$ cat src/rtl/f16_fmac_pkg.sv
// rtl/f16_fmac_pkg.sv - shared f16 constants and dot-product sequencer state encoding
package f16_fmac_pkg;

    localparam logic [15:0] F16_ZERO = 16'h0000;
    localparam logic [15:0] F16_ONE  = 16'h3C00;

    typedef enum logic [1:0] {
        ST_IDLE = 2'd0,
        ST_ACC  = 2'd1,
        ST_CALC = 2'd2,
        ST_DONE = 2'd3
    } state_t;

endpackage

$ cat src/rtl/f16_fmac_dot_ctrl_if.sv
// rtl/f16_fmac_dot_ctrl_if.sv - operand and result valid/ready streams of the dot-product engine
interface f16_fmac_dot_ctrl_if #(
    parameter int CNT_W = 9
);
    logic             in_valid;
    logic             in_ready;
    logic [15:0]      in_x;
    logic [15:0]      in_y;
    logic             in_last;
    logic             out_valid;
    logic             out_ready;
    logic [15:0]      out_result;
    logic [CNT_W-1:0] out_terms;
    logic             out_trunc;

    modport master (
        output in_valid, in_x, in_y, in_last, out_ready,
        input  in_ready, out_valid, out_result, out_terms, out_trunc
    );

    modport slave (
        input  in_valid, in_x, in_y, in_last, out_ready,
        output in_ready, out_valid, out_result, out_terms, out_trunc
    );
endinterface

$ cat src/rtl/f16_fmac_normal_no_grs.sv
// rtl/f16_fmac_normal_no_grs.sv - combinational f16 x*y+z, normal operands only, truncating alignment
module f16_fmac_normal_no_grs (
    input  logic [15:0] i_x,
    input  logic [15:0] i_y,
    input  logic [15:0] i_z,
    output logic [15:0] o_result
);
    logic              w_pz, w_zz, w_ps, w_rs, w_found;
    logic [21:0]       w_pm, w_zm;
    logic signed [7:0] w_pe, w_ze, w_eb, w_diff, w_re;
    logic [22:0]       w_ma, w_mb, w_sum, w_norm;
    logic [4:0]        w_lead;

    // exponent 0 is treated as zero; zero operands get a sentinel exponent so they never win alignment
    assign w_pz = (i_x[14:10] == 5'd0) || (i_y[14:10] == 5'd0);
    assign w_zz = (i_z[14:10] == 5'd0);
    assign w_ps = i_x[15] ^ i_y[15];
    assign w_pm = w_pz ? 22'd0 : ({1'b1, i_x[9:0]} * {1'b1, i_y[9:0]});
    assign w_zm = w_zz ? 22'd0 : {1'b0, 1'b1, i_z[9:0], 10'd0};
    assign w_pe = w_pz ? -8'sd40
                       : ($signed({3'b000, i_x[14:10]}) + $signed({3'b000, i_y[14:10]}) - 8'sd15);
    assign w_ze = w_zz ? -8'sd40 : $signed({3'b000, i_z[14:10]});

    function automatic logic [22:0] shr(input logic [22:0] m, input logic signed [7:0] d);
        return (d > 8'sd22) ? 23'd0 : (m >> d[4:0]);
    endfunction

    always_comb begin
        w_eb   = w_pe;
        w_diff = 8'sd0;
        w_ma   = {1'b0, w_pm};
        w_mb   = {1'b0, w_zm};
        if (w_pe >= w_ze) begin
            w_diff = w_pe - w_ze;
            w_mb   = shr({1'b0, w_zm}, w_diff);
        end else begin
            w_eb   = w_ze;
            w_diff = w_ze - w_pe;
            w_ma   = shr({1'b0, w_pm}, w_diff);
        end

        w_rs  = w_ps;
        w_sum = w_ma + w_mb;
        if (w_ps != i_z[15]) begin
            if (w_ma >= w_mb) begin
                w_sum = w_ma - w_mb;
            end else begin
                w_sum = w_mb - w_ma;
                w_rs  = i_z[15];
            end
        end

        w_lead  = 5'd0;
        w_found = 1'b0;
        for (int i = 0; i < 23; i++) begin
            if (w_sum[i]) begin
                w_lead  = 5'(i);
                w_found = 1'b1;
            end
        end
        w_norm = w_sum << (5'd22 - w_lead);
        w_re   = w_eb + $signed({3'b000, w_lead}) - 8'sd20;

        if (!w_found || w_re <= 8'sd0) begin
            o_result = 16'h0000;
        end else if (w_re >= 8'sd31) begin
            o_result = {w_rs, 5'h1F, 10'd0};
        end else begin
            o_result = {w_rs, w_re[4:0], w_norm[21:12]};
        end
    end
endmodule

$ cat src/rtl/f16_fmac_dot_ctrl.sv
// rtl/f16_fmac_dot_ctrl.sv - streaming f16 dot-product sequencer around one FMAC
// F16_DOT_OPREG_EN adds operand registers and a CALC state (1 beat per 2 cycles).
module f16_fmac_dot_ctrl
    import f16_fmac_pkg::*;
#(
    parameter int MAX_TERMS = 256,
    parameter int CNT_W     = $clog2(MAX_TERMS + 1)
) (
    input  logic        clk,
    input  logic        rst,
    input  logic        start,
    input  logic [15:0] acc_init,
    output logic        busy,
    f16_fmac_dot_ctrl_if.slave bus
);
    state_t           r_state, w_next;
    logic [15:0]      r_acc, w_fmac, w_x, w_y;
    logic [CNT_W-1:0] r_cnt, w_cnt_inc;
    logic             r_trunc, w_hs, w_close;

    assign w_hs      = (r_state == ST_ACC) && bus.in_valid;
    assign w_cnt_inc = r_cnt + 1'b1;
    // in_last wins over the limit, so trunc is only set when the count alone closed the sum
    assign w_close   = bus.in_last || (w_cnt_inc == CNT_W'(MAX_TERMS));

`ifdef F16_DOT_OPREG_EN
    logic [15:0] r_op_x, r_op_y;
    logic        r_op_close, r_op_last;

    always_ff @(posedge clk or posedge rst) begin
        if (rst) begin
            r_op_x     <= F16_ZERO;
            r_op_y     <= F16_ZERO;
            r_op_close <= 1'b0;
            r_op_last  <= 1'b0;
        end else if (w_hs) begin
            r_op_x     <= bus.in_x;
            r_op_y     <= bus.in_y;
            r_op_close <= w_close;
            r_op_last  <= bus.in_last;
        end
    end
    assign w_x = r_op_x;
    assign w_y = r_op_y;
`else
    assign w_x = bus.in_x;
    assign w_y = bus.in_y;
`endif

    f16_fmac_normal_no_grs u_fmac (
        .i_x      (w_x),
        .i_y      (w_y),
        .i_z      (r_acc),
        .o_result (w_fmac)
    );

    always_ff @(posedge clk or posedge rst) begin
        if (rst) r_state <= ST_IDLE;
        else     r_state <= w_next;
    end

    always_comb begin
        w_next = r_state;
        case (r_state)
            ST_IDLE: if (start) w_next = ST_ACC;
`ifdef F16_DOT_OPREG_EN
            ST_ACC:  if (bus.in_valid) w_next = ST_CALC;
            ST_CALC: w_next = r_op_close ? ST_DONE : ST_ACC;
`else
            ST_ACC:  if (bus.in_valid && w_close) w_next = ST_DONE;
`endif
            ST_DONE: if (bus.out_ready) w_next = ST_IDLE;
            default: w_next = ST_IDLE;
        endcase
    end

    always_comb begin
        bus.in_ready   = 1'b0;
        bus.out_valid  = 1'b0;
        bus.out_result = F16_ZERO;
        bus.out_terms  = '0;
        bus.out_trunc  = 1'b0;
        busy           = (r_state != ST_IDLE);
        case (r_state)
            ST_ACC: bus.in_ready = 1'b1;
            ST_DONE: begin
                bus.out_valid  = 1'b1;
                bus.out_result = r_acc;
                bus.out_terms  = r_cnt;
                bus.out_trunc  = r_trunc;
            end
            default: ;
        endcase
    end

    always_ff @(posedge clk or posedge rst) begin
        if (rst) begin
            r_acc   <= F16_ZERO;
            r_cnt   <= '0;
            r_trunc <= 1'b0;
        end else if ((r_state == ST_IDLE) && start) begin
            r_acc   <= acc_init;
            r_cnt   <= '0;
            r_trunc <= 1'b0;
`ifdef F16_DOT_OPREG_EN
        end else if (r_state == ST_CALC) begin
            r_acc <= w_fmac;
            r_cnt <= w_cnt_inc;
            if (r_op_close) r_trunc <= ~r_op_last;
`else
        end else if (w_hs) begin
            r_acc <= w_fmac;
            r_cnt <= w_cnt_inc;
            if (w_close) r_trunc <= ~bus.in_last;
`endif
        end
    end
endmodule

$ cat src/flat_wrapper.sv
// flat-port wrapper written by rule: the top's interface ports become plain ports
module f16_fmac_dot_ctrl_flat import f16_fmac_pkg::*;
#(
    parameter int MAX_TERMS = 256,
    parameter int CNT_W     = $clog2(MAX_TERMS + 1)
)
  (clk, rst, start, acc_init, busy, bus_in_valid, bus_in_x, bus_in_y, bus_in_last, bus_out_ready, bus_in_ready, bus_out_valid, bus_out_result, bus_out_terms, bus_out_trunc);
  f16_fmac_dot_ctrl_if #(.CNT_W(CNT_W)) bus_i ();
  input  logic clk;
  input  logic rst;
  input  logic start;
  input  logic [15:0] acc_init;
  output logic busy;
  input wire logic [$bits(bus_i.in_valid)-1:0] bus_in_valid;
  input wire logic [$bits(bus_i.in_x)-1:0] bus_in_x;
  input wire logic [$bits(bus_i.in_y)-1:0] bus_in_y;
  input wire logic [$bits(bus_i.in_last)-1:0] bus_in_last;
  input wire logic [$bits(bus_i.out_ready)-1:0] bus_out_ready;
  output wire logic [$bits(bus_i.in_ready)-1:0] bus_in_ready;
  output wire logic [$bits(bus_i.out_valid)-1:0] bus_out_valid;
  output wire logic [$bits(bus_i.out_result)-1:0] bus_out_result;
  output wire logic [$bits(bus_i.out_terms)-1:0] bus_out_terms;
  output wire logic [$bits(bus_i.out_trunc)-1:0] bus_out_trunc;
  assign bus_i.in_valid = bus_in_valid;
  assign bus_i.in_x = bus_in_x;
  assign bus_i.in_y = bus_in_y;
  assign bus_i.in_last = bus_in_last;
  assign bus_i.out_ready = bus_out_ready;
  assign bus_in_ready = bus_i.in_ready;
  assign bus_out_valid = bus_i.out_valid;
  assign bus_out_result = bus_i.out_result;
  assign bus_out_terms = bus_i.out_terms;
  assign bus_out_trunc = bus_i.out_trunc;
  f16_fmac_dot_ctrl #(.MAX_TERMS(MAX_TERMS), .CNT_W(CNT_W)) u_core (.clk(clk), .rst(rst), .start(start), .acc_init(acc_init), .busy(busy), .bus(bus_i));
endmodule
$ cat config.mk
export PLATFORM = ihp-sg13g2
export DESIGN_NAME = f16_fmac_dot_ctrl_flat
export DESIGN_NICKNAME = d
export VERILOG_FILES = /design/src/rtl/f16_fmac_pkg.sv /design/src/rtl/f16_fmac_dot_ctrl_if.sv /design/src/rtl/f16_fmac_normal_no_grs.sv /design/src/rtl/f16_fmac_dot_ctrl.sv /design/src/flat_wrapper.sv
export SDC_FILE = /design/constraint.sdc
export NUM_CORES = 1
export LEC_CHECK = 0
export ABC_CLOCK_PERIOD_IN_PS = 6630
export BUFFER_PORTS_ARGS = -buffer_cell sg13g2_buf_2
export CORE_ASPECT_RATIO = 1.75
export CORE_MARGIN = 20
export CORE_UTILIZATION = 45
export DETAILED_ROUTE_END_ITERATION = 10
export PLACE_DENSITY_LB_ADDON = 0.08
export SYNTH_ARGS = -nofsm -noshare
export SYNTH_HDL_FRONTEND = slang
export SYNTH_SLANG_ARGS = --single-unit
$ cat constraint.sdc
create_clock -name clk -period 6.63 [get_ports clk]
set_input_delay 0.3315 -clock clk [delete_from_list [all_inputs] [get_ports clk]]
set_output_delay 0.3315 -clock clk [all_outputs]
set_load 0.1 [all_outputs]
==> results of run 1 <==
[per-layer routing]
layer	share of wire (%)	up-vias	global-route usage [%]	routed length [um]
Metal1	-	14175	-	-
Metal2	52	13240	40.3	58800
Metal4	19	34	5.11	21600
Metal5	0.11	-	0	121
Metal3	29	2022	14.1	33300
[kinds of logic (layout without fill, tap and decap cells)]
family | count (synthesis) | after routing | synth area share (%)
mux | 94 | 94 | 5.39
compound gates | 953 | 953 | 28.5
buf+inv | 568 | 1790 | 14.3
flops | 28 | 28 | 3.92
xor+xnor | 264 | 264 | 11.0
simple gates | 1475 | 1475 | 37.0
[cell type report]
cell class,instances,share of cell area (%)
Multi-Input combinational cell,2786,64.0
Clock buffer,5,0.499
Sequential cell,28,3.02
Inverter,116,1.41
Timing Repair Buffer,1669,31.0
[state kept, by name (all words and copies together), names as in the netlist]
signal and cells:
u_core.r_state 2, u_core.r_cnt 9, u_core.r_trunc 1, u_core.r_acc 16
[layout by cell type (no fill, tap or decap), drive strengths merged]
cell type	count
a21o	118
mux2	85
a21oi	255
and4	18
or2	68
nand4	58
xnor2	178
inv	116
nor3	89
or3	19
nand3b	34
nor2	288
nand2	382
o21ai	335
buf	1674
a221oi	116
nand3	136
a22oi	129
dfrbpq	28
nor4	41
mux4	9
nand2b	87
nor2b	58
or4	8
and3	41
xor2	86
and2	148
[metrics by stage]
stage	util (%)	setup slack [ns]
final	59.6	-0.517
after CTS	57.5	-0.328
after global routing	59.6	-0.966
after floorplan	-	0.0873
after global placement	55.3	-0.994
after detailed placement	55.3	-1.01
[worst min-delay path: stages (launching register included)]
cell	delay [ns]
dfrbpq_1	0.17
nand2b_1	0.04
a22oi_1	0.05
[synthesized netlist by cell type, types with 35 or more instances]
cell type | instances | share of area [%]
nand2_1 | 371 | 7.7
o21ai_1 | 335 | 8.7
buf_1 | 290 | 6.0
nor2_1 | 287 | 6.0
a21oi_1 | 250 | 6.5
xnor2_1 | 178 | 7.4
and2_1 | 148 | 3.8
nand3_1 | 136 | 3.5
a22oi_1 | 129 | 4.0
a21o_1 | 118 | 4.3
a221oi_1 | 116 | 4.8
inv_1 | 115 | 1.8
nor3_1 | 89 | 2.3
nand2b_1 | 86 | 2.2
xor2_1 | 86 | 3.6
mux2_1 | 84 | 4.4
buf_2 | 78 | 2.0
or2_1 | 68 | 1.8
nand4_1 | 58 | 1.8
nor2b_1 | 58 | 1.5
buf_4 | 48 | 2.0
and3_1 | 41 | 1.5
buf_8 | 36 | 2.4
nor4_1 | 35 | 1.1
[final timing paths]
check	startpoint	endpoint	slack (ns)	cells after the start
max	bus_in_y[8]	u_core.r_acc[4]	-0.52	59
min	u_core.r_trunc	u_core.r_trunc	0.30	2
max reg2reg	u_core.r_acc[10]	u_core.r_acc[4]	0.21	49
min reg2reg	u_core.r_trunc	u_core.r_trunc	0.30	2
max in group asynchronous	rst	u_core.r_acc[2]	5.50	5
min in group asynchronous	rst	u_core.r_acc[12]	0.44	2
[timing repair]
| action | 4_1_cts | 5_1_grt |
|---|---|---|
| endpoints found under the setup margin | 16 | 16 |
| resized for setup | 89 | 132 |
| setup buffers | 136 | 112 |
| pin swaps | 142 | 204 |
==> summary.txt, run 1 <==
Status = finished with violations
Skew final = 0.00171 ns
TNS Setup = -7.27 ns
Crit path max-delay family = compound AO/OA/AOI/OAI gates
Antenna violations before repair = 0
Crit path DAT = 7.15 ns
Placed Area = 0.0422 mm2
IO Port Bufs = 82
# DRC = 0
Final Critical Period = 7.15 ns
Ports = 83
Warnings from Yosys = 1
Hold crit path type = register to register
Slew margin rel. = 82.7%
Syn nets = 3,436
CTS buffer count = 5
H-tree levels = 2
Fin. max-slew vios = 0
CTS clock-pin slew for the worst setup and hold paths = 0.02 ns
Unrepaired setup endpoints after global routing = true
Post-synthesis cell area = 0.0350 mm2
Mean Syn Cell Area = 10.3 um2
Distinct cells, synth = 37
Max-fanout violation count = 0
Synth Instances = 3,382
CTS max path bufs = 2
Starting Density = 45.9%
Worst Hold Slack = 0.302 ns
Layout cell share with drive strength beyond 1 = 11.1%
Final GP Congestion = 0.579
Startpoint types = input pin
Die height = 409 um
Primary FF master, synth = dfrbpq_1
Tapcell Cnt = 0
Multi-input combinational cell area = 0.0291 mm2
Failing checks = setup timing
Post-route cell area = 0.0454 mm2
Crit path kind = input pin to register
Sequential share of the synthesized area = 3.92%
Initial DRC count = 2,648
Core Area = 0.0763 mm2
Largest net degree at the start of global routing = 9
Slowest CP cell = or4_1
Sequential Area = 0.00137 mm2
First-pass GRT wire length = 171,000 um
Wire length per cell = 24.7 um
Fin. Hold Viols = 0
Grt ovf = 0
Tightest Pin Transition = 0.434 ns
CP required = 6.63 ns
Seq cells post-synth = 28
Crit-path max cell delay = 0.27 ns
Routed WL = 114,000 um
Hpwl dp = 97,400 um
Fill count = 4,728
Max Clock Freq = 0.140 GHz
Vias in the first global route = 25,683
Sink Count = 28
Cts-stage hold buffer count = 0
Layout Cells excl Fill = 4,604
Total die area = 0.103 mm2
Setup slack after layout = -0.517 ns
Max FO, Critical Path = 8
Fin crit share = 108%
CTS tree = done
Drt pass-1 iters = 5
P&R area growth vs syn = 29.9%
Row count = 96
Worst-skew pair later-pin latency = 0.13 ns
Antenna Cells = 0
Vias/cell = 6.40
Max-cap violations = 0
Final setup vio count = 16
GRT Total Usage = 14.0%
Die W = 251 um
Antenna viol nets, final = 0
NumNets Final = 4,660
Clk Tree Root Cell = buf_16
Dpl cells = 4,359
CP bufs+invs = 20
CP endpoint kind = register
DR vias = 29,471
Power of run 1 is left out: the tool's default activity adds up to more than one toggle a clock period on the data nets, which glitch-free logic cannot reach.
==> run 2: changes to the inputs <==
Settings changed: BUFFER_PORTS_ARGS -buffer_cell sg13g2_buf_2 to unset, DONT_BUFFER_PORTS set to 1.
==> run 2 against run 1 <==
Compared with the run above:
- the flow still finishes with violations (setup timing)
- via count down 4.8%
- die area unchanged
- flip-flop and latch count unchanged
- cell area down 9.0%
- non-clock buffer count down 388
- maximum frequency about the same
- wire length down 2.3%
- worst hold slack worse by 0.021 ns
==> summary.txt, run 2 (synthesized netlist as in run 1, its figures left out) <==
Status = finished with violations
Failing checks = setup timing
Most frequent cells in the layout = buf_1, nand2_1, o21ai_1, nor2_1, a21oi_1
Initial DRC count = 2,698
Max-fanout violation count = 0
Worst-skew pair later-pin latency = 0.13 ns
CTS clock-pin slew for the worst setup and hold paths = 0.02 ns
Max FO, Critical Path = 49
Tapcell Cnt = 0
Hold crit path type = input pin to register
Skew final = 0.00169 ns
Vias in the first global route = 24,391
First-pass GRT wire length = 167,000 um
Crit-path max cell delay = 0.24 ns
Clk Tree Root Cell = buf_16
Setup slack after layout = -0.514 ns
CTS tree = done
Total die area = 0.103 mm2
Slowest CP cell = mux2_2
Layout Cells excl Fill = 4,216
Vias/cell = 6.65
Routed WL = 111,000 um
WL Metal2 = 57,700 um
CTS max path bufs = 2
Max reg flops = 16
DR vias = 28,044
Hold path endpoint = u_core.r_state[0]
P&R area growth vs syn = 18.2%
Detail Route Metal4 WL = 20,700 um
R2R Path Start = u_core.r_acc[11]
IO Port Bufs = 0
# DRC = 0
CP required = 6.62 ns
Final GP Congestion = 0.570
Worst Hold Slack = 0.282 ns
Die height = 409 um
Drt pass-1 iters = 5
Post-Place Setup Slack = -0.888 ns
Startpoint types = input pin
FF-to-FF path depth = 47
NumNets Final = 4,272
Crit path top cell by count = o21ai_1
H-tree levels = 2
Hold path depth = 1
CP endpoint kind = register
Max-cap violations = 0
Antenna viol nets, final = 0
Fill count = 5,021
Antenna violations before repair = 0
Ports = 83
Unrepaired setup endpoints after global routing = true
Starting Density = 45.9%
Hold_sp = bus_out_ready
Grt ovf = 0
Tightest Pin Transition = 0.879 ns
Leading registers by flop count = u_core.r_acc x16, u_core.r_cnt x9, u_core.r_state x2
CTS buffer count = 5
Core Area = 0.0763 mm2
FF-to-FF setup slack = 0.18 ns
Largest net degree at the start of global routing = 60
Max Clock Freq = 0.140 GHz
Fin. max-slew vios = 0
Crit path kind = input pin to register
Fin crit share = 108%
Crit path DAT = 7.13 ns
Final setup vio count = 16
Fin. Hold Viols = 0
Final Critical Period = 7.14 ns
Dpl cells = 4,078
Metal3 WL = 32,700 um
Hpwl dp = 94,900 um
Slew margin rel. = 64.9%
Commonest non-fill, non-tap cell in the layout = buf_1
Layout cell share with drive strength beyond 1 = 7.35%
Antenna Cells = 0
Reg-to-Reg End = u_core.r_acc[6]
Die W = 251 um
Wire length per cell = 26.4 um
Sink Count = 28
GRT Total Usage = 13.8%
Largest register by flop count = u_core.r_acc
Row count = 96
[run 2: cell count changes in the layout (fill, tap and decap cells not counted), sizes merged]
cell | before | now
buf | 1674 | 1286
[run 2: critical path: cells and delay by family]
family / cells / cell delay [ns]
and+or+nand+nor: 12 / 1.52
muxes: 1 / 0.24
buffers and inverters: 14 / 1.61
xor gates and xnor gates: 1 / 0.21
AOI/OAI and AO/OA: 25 / 3.21
[run 2: what timing repair did]
action,4_1_cts,5_1_grt
setup endpoints to repair,16,16
gates resized for setup,61,64
gates cloned,0,0
pin swaps,89,116
setup buffers,89,50
hold buffers,0,0
[run 2: cell type report]
| cell class | count | area [um2] | area share, % |
|---|---|---|---|
| clock buffers | 5 | 227 | 0.548 |
| inverters | 116 | 635 | 1.54 |
| multi-input cells | 2786 | 29000 | 70.0 |
| flip-flops and latches | 28 | 1370 | 3.32 |
| repair buffers | 1281 | 10200 | 24.6 |
[run 2: worst max-delay path by stage]
| stage | from | endpoint | slack [ns] |
|---|---|---|---|
| 6_report | bus_in_y[9] | u_core.r_acc[6] | -0.51 |
| 5_1_grt | bus_in_y[3] | u_core.r_acc[6] | -1.01 |
| 4_1_cts | bus_in_y[8] | u_core.r_acc[6] | -0.26 |
| 3_5_place_dp | bus_in_y[8] | u_core.r_acc[6] | -0.89 |
| 3_3_place_gp | bus_in_y[8] | u_core.r_acc[3] | -0.80 |
| 2_1_floorplan | bus_in_y[6] | u_core.r_acc[8] | 0.09 |
[run 2: layer usage]
layer,GRT usage [%],up-vias,part of all wire (%)
Metal4,4.99,32,19
Metal3,13.7,1990,29
Metal1,-,13381,-
Metal2,39.9,12641,52
Metal5,0,-,0.048
[run 2: metrics by stage]
stage / setup TNS, ns / utilization [%] / cell area, um2
after floorplan: 0 / - / 35000
after global placement: -11.99 / 51.8 / 39500
after detailed placement: -12.94 / 51.8 / 39500
after CTS: -3.60 / 53.4 / 40800
after global routing: -15.65 / 54.2 / 41400
final: -7.59 / 54.2 / 41400
Power of run 2 is left out for the same reason.
==> run 3: changes to the inputs <==
Settings changed: CORE_UTILIZATION 45 to 30, CTS_BUF_LIST set to sg13g2_buf_8, SYNTH_HIERARCHICAL set to 1.
==> run 3 against run 2 <==
Compared with the run above:
- global-route usage down 3.1 points
- synthesized cell count decreased by 1.7%
- critical path type unchanged
- via count fell by 1.5%
- critical path depth up 2
- cell count is 2.6% higher
- worst hold slack lost 0.0099 ns
- clock skew hardly changed
- the run still ends with setup timing unresolved
- non-clock buffer count is 132 higher
==> summary.txt, run 3 <==
Seq cells post-synth = 28
P&R area growth vs syn = 21.2%
Antenna violations before repair = 0
Crit path capture = u_core/r_acc[5]
IO Port Bufs = 0
Final setup vio count = 16
Starting Density = 30.3%
Multi-input combinational cell area = 0.0287 mm2
Most common cell in the netlist = nand2_1
CTS max path bufs = 2
Slew margin rel. = 65.9%
First-pass GRT wire length = 182,000 um
Die W = 297 um
XOR/XNOR Fraction of Synth Area = 10.3%
Worst-skew pair later-pin latency = 0.14 ns
Antenna viol nets, final = 0
Proportion of netlist area held by the largest area contributor = 8.71%
Reg-to-Reg End = u_core/r_acc[5]
Slowest CP cell = nand4_1
GRT Total Usage = 10.7%
Max-fanout violation count = 0
Fin crit share = 109%
Wire length per cell = 28.5 um
CTS buffer count = 5
Sink Count = 28
# DRC = 0
Synth Instances = 3,325
Max FO, Critical Path = 45
Hpwl dp = 108,000 um
Unrepaired setup endpoints after global routing = true
Largest family of logic cells by synthesized area = simple AND/OR/NAND/NOR gates
Vias in the first global route = 24,989
Initial DRC count = 2,323
Post-Place Setup Slack = -1.26 ns
Leading registers by flop count = u_core/r_acc x16, u_core/r_cnt x9, u_core/r_state x2
Skew final = 0.00212 ns
Tightest Pin Transition = 0.855 ns
Die height = 491 um
FF-to-FF path depth = 48
Largest net degree at the start of global routing = 51
Post-synthesis compound-gate area fraction = 27.0%
Startpoint types = input pin
Antenna Cells = 0
Top area cells in the synthesized netlist = o21ai_1, nand2_1, xnor2_1
Status = finished with violations
Post-synthesis simple-gate area fraction = 37.6%
Mean Syn Cell Area = 10.5 um2
Ports = 83
FF-to-FF setup slack = 0.07 ns
Crit path max-delay family = simple AND/OR/NAND/NOR gates
Max-cap violations = 0
CP bufs+invs = 15
DR vias = 27,618
Clk Tree Root Cell = buf_8
Vias/cell = 6.39
CP startpoint = bus_in_x[2]
Sequential Area = 0.00137 mm2
CP required = 6.66 ns
Syn nets = 3,379
Largest register by flop count = u_core/r_acc
Fin. max-slew vios = 0
CTS clock-pin slew for the worst setup and hold paths = 0.03 ns
Mux cell area share after synthesis = 6.80%
Crit path kind = input pin to register
Commonest non-fill, non-tap cell in the layout = buf_1
Levels on crit path = 55
Core Area = 0.115 mm2
Primary FF master, synth = dfrbpq_1
Fill count = 8,215
Sequential share of the synthesized area = 3.94%
Tapcell Cnt = 0
NumNets Final = 4,381
Hold path depth = 1
Layout cell share with drive strength beyond 1 = 7.82%
Distinct cells, synth = 41
H-tree levels = 2
Crit path DAT = 7.26 ns
Max Clock Freq = 0.138 GHz
Setup slack after layout = -0.599 ns
Grt ovf = 0
Most frequent cells in the layout = buf_1, nand2_1, o21ai_1, nor2_1, a21oi_1
Post-synth top cells = nand2_1, o21ai_1, nor2_1
Post-synthesis cell area = 0.0348 mm2
Total die area = 0.146 mm2
Crit-path max cell delay = 0.31 ns
CP endpoint kind = register
Crit path top cell by count = buf_1
Final GP Congestion = 0.590
Cts-stage hold buffer count = 0
Failing checks = setup timing
R2R Path Start = u_core/r_acc[10]
Drt pass-1 iters = 5
Final Critical Period = 7.23 ns
Hold crit path type = input pin to register
Warnings from Yosys = 5
Row count = 118
Leading area contributor after synthesis = o21ai_1
Fin. Hold Viols = 0
Routed WL = 123,000 um
CTS tree = done
Max reg flops = 16
-- run 3: worst min path at each step --
stage                          from  slack [ns]           endpoint
floorplan           u_core/r_cnt[7]        0.28    u_core/r_cnt[7]
global placement     u_core/r_trunc        0.32     u_core/r_trunc
detailed placement   u_core/r_trunc        0.33     u_core/r_trunc
CTS                   bus_out_ready        0.26  u_core/r_state[0]
global route          bus_out_ready        0.26  u_core/r_state[0]
finish                bus_out_ready        0.27  u_core/r_state[0]
-- run 3: layer usage --
metal	routed length [um]	GRT usage [%]	share of wire, %	up-vias
Metal5	45	0	0.036	-
Metal4	16300	2.51	13	19
Metal3	37100	11.2	30	1488
Metal2	70100	31.5	57	12671
Metal1	-	-	-	13440
-- run 3: final cells by class --
cell class / count / share of cell area, %
inverters: 125 / 1.63
repair buffers: 1413 / 26.9
multi-input cells: 2754 / 68.0
clock buffers: 5 / 0.280
flip-flops and latches: 28 / 3.25
-- run 3: cells by family after synthesis --
family | Yosys count
mux | 120
xor+xnor | 247
flops | 28
compound gates | 907
simple gates | 1480
buf+inv | 543
-- run 3: worst reg2reg max path, delay by kind of cell, from the launching register on --
kind	cells	stage delay [ns]
multiplexers	4	0.54
XOR/XNOR	3	0.40
flip-flops	1	0.33
AND/OR/NAND/NOR	14	1.68
buffers and inverters	14	1.68
AO/OA/AOI/OAI	13	1.83
-- run 3: what timing repair did --
action,CTS,global route
setup buffers,92,19
pin swaps,97,46
setup endpoints to repair,16,16
gates resized for setup,66,10
gates cloned,0,0
-- run 3: metrics by stage --
step                utilization (%)  hold WS, ns  setup TNS [ns]  cell area (um2)  cells
detailed placement             35.6        0.333          -19.33            40900   4212
global placement               35.6        0.325          -17.82            40900   4212
floorplan                         -        0.279               0            34800   3325
global route                   36.8        0.262          -19.17            42200   4325
CTS                            36.6        0.260           -9.10            42000   4307
finish                         36.8        0.272           -9.27            42200   4325
Power of run 3 is left out for the same reason.
